$ cat config.mk
export PLATFORM = asap7
export DESIGN_NAME = tag_free_list_flat
export DESIGN_NICKNAME = d
export VERILOG_FILES = /design/src/rtl/tag_free_list_if.sv /design/src/rtl/tag_free_list.sv /design/src/flat_wrapper.sv
export SDC_FILE = /design/constraint.sdc
export NUM_CORES = 1
export LEC_CHECK = 0
export BUFFER_PORTS_ARGS = -buffer_cell BUFx2_ASAP7_75t_R
export CAP_MARGIN = 0
export CELL_PAD_IN_SITES_DETAIL_PLACEMENT = 1
export CELL_PAD_IN_SITES_GLOBAL_PLACEMENT = 1
export CORE_ASPECT_RATIO = 0.8
export CORE_MARGIN = 0.5
export CORE_UTILIZATION = 50
export CORNER = WC
export CTS_CLUSTER_DIAMETER = 30
export DETAILED_ROUTE_END_ITERATION = 6
export GPL_ROUTABILITY_DRIVEN = 0
export PLACE_DENSITY_LB_ADDON = 0.08
export SYNTH_ARGS = -nofsm -noshare
export SYNTH_HDL_FRONTEND = slang
export SYNTH_SLANG_ARGS = --single-unit
$ cat constraint.sdc
# times in ps, capacitances in fF
create_clock -name clk -period 867 [get_ports clk]
set_input_delay 130.05 -clock clk [delete_from_list [all_inputs] [get_ports clk]]
set_output_delay 130.05 -clock clk [all_outputs]
set_load 2 [all_outputs]
$ cat src/rtl/tag_free_list_if.sv
// tag_free_list_if: issue and release handshakes between the tag free list and its clients
interface tag_free_list_if #(parameter int tag_w = 6);
  logic             pool_available;
  logic             pool_enable;
  logic [tag_w-1:0] pool_tag;
  logic             rel0_valid;
  logic             rel0_ready;
  logic [tag_w-1:0] rel0_tag;
  logic             rel1_valid;
  logic             rel1_ready;
  logic [tag_w-1:0] rel1_tag;
  modport master (
    input  pool_available, pool_tag, rel0_ready, rel1_ready,
    output pool_enable, rel0_valid, rel0_tag, rel1_valid, rel1_tag
  );
  modport slave (
    output pool_available, pool_tag, rel0_ready, rel1_ready,
    input  pool_enable, rel0_valid, rel0_tag, rel1_valid, rel1_tag
  );
endinterface

$ cat src/rtl/tag_free_list.sv
// tag_free_list: circular free list of rename tags 1..2**tag_w-1 with round-robin release arbitration
module tag_free_list #(
  parameter int tag_w = 6,
  parameter int depth = 2**tag_w-1
) (
  input  logic             clk,
  input  logic             rst,
  input  logic             flush,
  tag_free_list_if.slave   bus,
  output logic [tag_w-1:0] free_count,
  output logic             err
);
  typedef enum logic {INIT, RUN} state_t;
  localparam logic [tag_w-1:0] last = tag_w'(depth-1);
  localparam logic [tag_w-1:0] full = tag_w'(depth);
  state_t           state_q, state_d;
  logic [tag_w-1:0] rd_ptr_q, rd_ptr_d, wr_ptr_q, wr_ptr_d;
  logic [tag_w-1:0] count_q, count_d, init_tag_q, init_tag_d;
  logic             rr_prio_q, rr_prio_d, err_q, err_d;
  logic [tag_w-1:0] mem_q [depth];
  logic             run, pop, space, g0, g1, acc, push, we;
  logic [tag_w-1:0] push_tag, wdata;

  function automatic logic [tag_w-1:0] inc(input logic [tag_w-1:0] p);
    return (p == last) ? '0 : p + 1'b1;
  endfunction

  // handshake decode, arbitration and next-state for pointers, count, priority and error
  always_comb begin
    run                = (state_q == RUN) && !flush;
    bus.pool_available = (state_q == RUN) && (count_q != '0);
    bus.pool_tag       = bus.pool_available ? mem_q[rd_ptr_q] : '0;
    pop                = run && bus.pool_enable && bus.pool_available;
    space              = (count_q != full) || pop;
    g0                 = run && bus.rel0_valid && (!bus.rel1_valid || !rr_prio_q);
    g1                 = run && bus.rel1_valid && (!bus.rel0_valid || rr_prio_q);
    bus.rel0_ready     = g0 && space;
    bus.rel1_ready     = g1 && space;
    acc                = bus.rel0_ready || bus.rel1_ready;
    push_tag           = bus.rel1_ready ? bus.rel1_tag : bus.rel0_tag;
    push               = acc && (push_tag != '0);
    state_d            = state_q;
    rd_ptr_d           = rd_ptr_q;
    wr_ptr_d           = wr_ptr_q;
    count_d            = count_q;
    init_tag_d         = init_tag_q;
    rr_prio_d          = rr_prio_q;
    err_d              = err_q;
    we                 = 1'b0;
    wdata              = push_tag;
    if (flush) begin
      state_d    = INIT;
      rd_ptr_d   = '0;
      wr_ptr_d   = '0;
      count_d    = '0;
      init_tag_d = tag_w'(1);
    end else if (state_q == INIT) begin
      we         = 1'b1;
      wdata      = init_tag_q;
      wr_ptr_d   = inc(wr_ptr_q);
      count_d    = count_q + 1'b1;
      init_tag_d = init_tag_q + 1'b1;
      state_d    = (init_tag_q == full) ? RUN : INIT;
    end else begin
      we        = push;
      rd_ptr_d  = pop ? inc(rd_ptr_q) : rd_ptr_q;
      wr_ptr_d  = push ? inc(wr_ptr_q) : wr_ptr_q;
      count_d   = count_q + tag_w'(push) - tag_w'(pop);
      rr_prio_d = acc ? !bus.rel1_ready : rr_prio_q;
      err_d     = err_q || (bus.pool_enable && !bus.pool_available)
                        || (acc && push_tag == '0) || ((g0 || g1) && !space);
    end
  end

  // control registers, cleared asynchronously
  always_ff @(posedge clk or posedge rst) begin
    if (rst) begin
      state_q    <= INIT;
      rd_ptr_q   <= '0;
      wr_ptr_q   <= '0;
      count_q    <= '0;
      init_tag_q <= tag_w'(1);
      rr_prio_q  <= 1'b0;
      err_q      <= 1'b0;
    end else begin
      state_q    <= state_d;
      rd_ptr_q   <= rd_ptr_d;
      wr_ptr_q   <= wr_ptr_d;
      count_q    <= count_d;
      init_tag_q <= init_tag_d;
      rr_prio_q  <= rr_prio_d;
      err_q      <= err_d;
    end
  end

  // tag storage; contents are rebuilt by INIT so it needs no reset
  always_ff @(posedge clk) begin
    if (we) mem_q[wr_ptr_q] <= wdata;
  end

  assign free_count = count_q;
  assign err        = err_q;
endmodule

$ cat src/flat_wrapper.sv
// flat-port wrapper written by rule: the top's interface ports become plain ports
module tag_free_list_flat 
#(
  parameter int tag_w = 6,
  parameter int depth = 2**tag_w-1
)
  (clk, rst, flush, free_count, err, bus_pool_available, bus_pool_tag, bus_rel0_ready, bus_rel1_ready, bus_pool_enable, bus_rel0_valid, bus_rel0_tag, bus_rel1_valid, bus_rel1_tag);
  tag_free_list_if #(.tag_w(tag_w)) bus_i ();
  input  logic clk;
  input  logic rst;
  input  logic flush;
  output logic [tag_w-1:0] free_count;
  output logic err;
  output wire logic [$bits(bus_i.pool_available)-1:0] bus_pool_available;
  output wire logic [$bits(bus_i.pool_tag)-1:0] bus_pool_tag;
  output wire logic [$bits(bus_i.rel0_ready)-1:0] bus_rel0_ready;
  output wire logic [$bits(bus_i.rel1_ready)-1:0] bus_rel1_ready;
  input wire logic [$bits(bus_i.pool_enable)-1:0] bus_pool_enable;
  input wire logic [$bits(bus_i.rel0_valid)-1:0] bus_rel0_valid;
  input wire logic [$bits(bus_i.rel0_tag)-1:0] bus_rel0_tag;
  input wire logic [$bits(bus_i.rel1_valid)-1:0] bus_rel1_valid;
  input wire logic [$bits(bus_i.rel1_tag)-1:0] bus_rel1_tag;
  assign bus_pool_available = bus_i.pool_available;
  assign bus_pool_tag = bus_i.pool_tag;
  assign bus_rel0_ready = bus_i.rel0_ready;
  assign bus_rel1_ready = bus_i.rel1_ready;
  assign bus_i.pool_enable = bus_pool_enable;
  assign bus_i.rel0_valid = bus_rel0_valid;
  assign bus_i.rel0_tag = bus_rel0_tag;
  assign bus_i.rel1_valid = bus_rel1_valid;
  assign bus_i.rel1_tag = bus_rel1_tag;
  tag_free_list #(.tag_w(tag_w), .depth(depth)) u_core (.clk(clk), .rst(rst), .flush(flush), .bus(bus_i), .free_count(free_count), .err(err));
endmodule
==> metrics.cfg <==
[power]
leakage_nw = 3930
peakVddDrop_uv = 1410
p_per_area_nw_per_um2 = 2960

[sta]
hold_viol = 0
fin_crit_sh_pct = 98.5
maxSlewHeadroom_pct = 25.5
slew_violations = 0
max_freq_ghz = 1.17
clock_skew_ps = 15.2
postLayoutSetupSlackWorst_ps = 12.9
tightest_slew_ps = 238
setup_viol = 0
hold_ws_ps = 33.7
fin_crit_ps = 854

[clock_tree]
cts_hold_buf = 0
cts_tree = built
root_buffer = BUFx8
numCtsBuffers = 24
clkLatencyLatePin_ps = 138
clk_pin_slew_ps = 29
cts_sinks = 405
ctsLongestPathBuffers = 3
cts.htree.levels = 1

[synthesis]
synth_comb_area_leader = simple AND/OR/NAND/NOR gates
synth-compound-area-share_pct = 24.5
netlist_area_um2 = 309
synth-xor-area-share_pct = 0.468
synth_cell_types = 35
ys_seq_area_share_pct = 39.0
yosys.area_share.adder_pct = 0.0661
yosysTopAreaCell = DFFHQNx1
synth_seq_cells = 405
avgSynthCellArea_um2 = 0.126
yosysWarnings = 1
synth_top_area_share_pct = 35.7
ys.flop_type = DFFHQNx1
synthCells = 2447
async_flop_share_pct = 6.67
synth.area.top_cells = DFFHQNx1, AND3x1, AOI21x1
synth-simple-area-share_pct = 28.0

[global_routing]
grt_pass1_wl_um = 11600
grt_use_m3_pct = 27.7
grt_pass1_vias = 20300
grt_use_total_pct = 13.7
grt.m2_usage_pct = 35.4
busiest_layer = M2
grt_overflow_total = 0
m4_usage_pct = 2.36
grt_start_max_net_pins = 87

[detailed_routing]
wl_um = 7720
via_per_inst = 8.53
detail-route-antenna-nets = 0
drc = 0
drt_iter0_drc = 572
wire_per_inst_um = 2.95
via_count = 22300
drt_first_pass_iters = 5

[critical_path]
cp.required_ps = 737
max_stage_delay_ps = 118
r2r_start = u_core.free_count[1]
worstSetupPathType = reg2out
crit_path_cell_trace = BUFx2 > BUFx6f > OA211x2 > OR3x1 > AND3x1 > OR3x1 > AND3x1 > OA21x2 > BUFx2
startpoint = u_core.rd_ptr_q[1]
critPathCaptureType = output pin
cp-start-kind = flop
cp_slowest_cell = DFFASRHQNx1
arrival_ps = 724
path_max_fanout = 45

[placement]
post-place-ws_ps = 91.1
port_buffers = 33
post-dp-hpwl_um = 5180

[floorplan]
die-area_um2 = 668
start_util_pct = 50.3
rows = 82
dieWidth_um = 28.8
dieHeight_um = 23.2
boundaryPins = 34
core_area_um2 = 613

[final_layout]
area_delta_synth_final_pct = 3.62
fillCellCount = 4163
drive_gt1_share_pct = 18.3
n_antenna_cell = 0
fin_nets = 2410
final_common_cell = DFFHQNx1
layout_common_cells = DFFHQNx1, AND3x1, AOI21x1, OR3x1, NAND2x1

[run_status]
outcome = finished, final reports clean

[hold_path]
hp-class = in2reg
min_from = flush

[run]
cap_viol_max_count = 0

## kinds of logic (layout without fill, tap and decap cells)
| family | after synthesis | in the layout |
|---|---|---|
| adders and majority gates | 1 | 1 |
| AOI/OAI and AO/OA | 653 | 653 |
| and+or+nand+nor | 962 | 962 |
| other | 1 | 27 |
| buffers and inverters | 416 | 351 |
| xor gates and xnor gates | 9 | 9 |
| DFF | 405 | 405 |
## area by class of cell
cell class | count | area, um^2 | area share, %
tie | 27 | 1.18 | 0.369
multi-input combinational | 1625 | 164 | 51.2
timing repair buffer | 93 | 9.11 | 2.85
inverter | 215 | 9.49 | 2.97
sequential | 405 | 120 | 37.7
clock inverter | 5 | 0.365 | 0.114
clock buffer | 38 | 9.51 | 2.97
tap | 206 | 6.01 | 1.88
## power by group
| group | internal [W] | switching, W | leakage, nW |
|---|---|---|---|
| Combinational | 0.0000532 | 0.0000590 | 2420 |
| Sequential | 0.000468 | 0.0000274 | 1300 |
| Clock | 0.000180 | 0.000154 | 207 |
## final timing paths
path                            slack (ps)                    to  depth (start not counted)
worst min register to register          76   u_core.mem_q[47][1]                          1
worst max register to register          88    u_core.mem_q[6][0]                          8
min in group asynchronous               43    u_core.rd_ptr_q[1]                          2
worst max-delay path                    13       bus_pool_tag[1]                          9
worst min-delay path                    34  u_core.free_count[5]                          2
max in group asynchronous              718  u_core.init_tag_q[0]                          2
## synth_stat cells (all sizes together) (2+ instances only)
cell and number:
DFFASRHQN 27, AO21 28, AO22 3, NOR2 36, OR2 8, AOI211 9
OA21 33, AND3 355, OR5 2, BUF 201, NAND2 255, AOI21 252
XNOR2 6, OAI21 135, XOR2 3, INV 215, AND4 2, AND2 27
OR3 250, OA211 188, OR4 25, DFFHQN 378
## worst max-delay path, delay by kind of cell, from the launching register on
family | cells | cell delay (ps)
flip-flops | 1 | 118
AO/OA/AOI/OAI | 2 | 126
buffers and inverters | 3 | 141
AND/OR/NAND/NOR | 4 | 174
## state kept, by name, summed over array words and instances (netlist names)
register,cells
u_core.free_count,6
u_core.mem_q,378
u_core.rd_ptr_q,6
u_core.rr_prio_q,1
u_core.init_tag_q,6
u_core.err,1
u_core.wr_ptr_q,6
u_core.state_q,1
## metrics by stage
step / TNS (ps) / utilization, % / total power [W] / instance area (um^2) / cells
after floorplan: 0 / - / 0.000604 / 310 / 2473
after global routing: -4.06 / 52.1 / 0.000968 / 320 / 2614
final: 0 / 52.1 / 0.000945 / 320 / 2614
after global placement: 0 / 50.4 / 0.000623 / 309 / 2568
after detailed placement: 0 / 50.4 / 0.000624 / 309 / 2568
after CTS: 0 / 52.1 / 0.000947 / 319 / 2611
## repair_timing
item,in CTS,in global routing
setup endpoints to repair,6,6
setup buffers,0,2
resized for setup,15,11
cloned,0,1
endpoints found under the hold margin,0,0
## layer usage
metal,vias to the layer above,part of all wire (%),routed length [um]
M5,0,1.3,100
M3,1008,48,3720
M7,-,0,0
M4,82,7.9,611
M6,0,0,0
M2,12900,43,3290
M1,8327,-,-
Note: power is estimated with default switching activity, not from simulation.
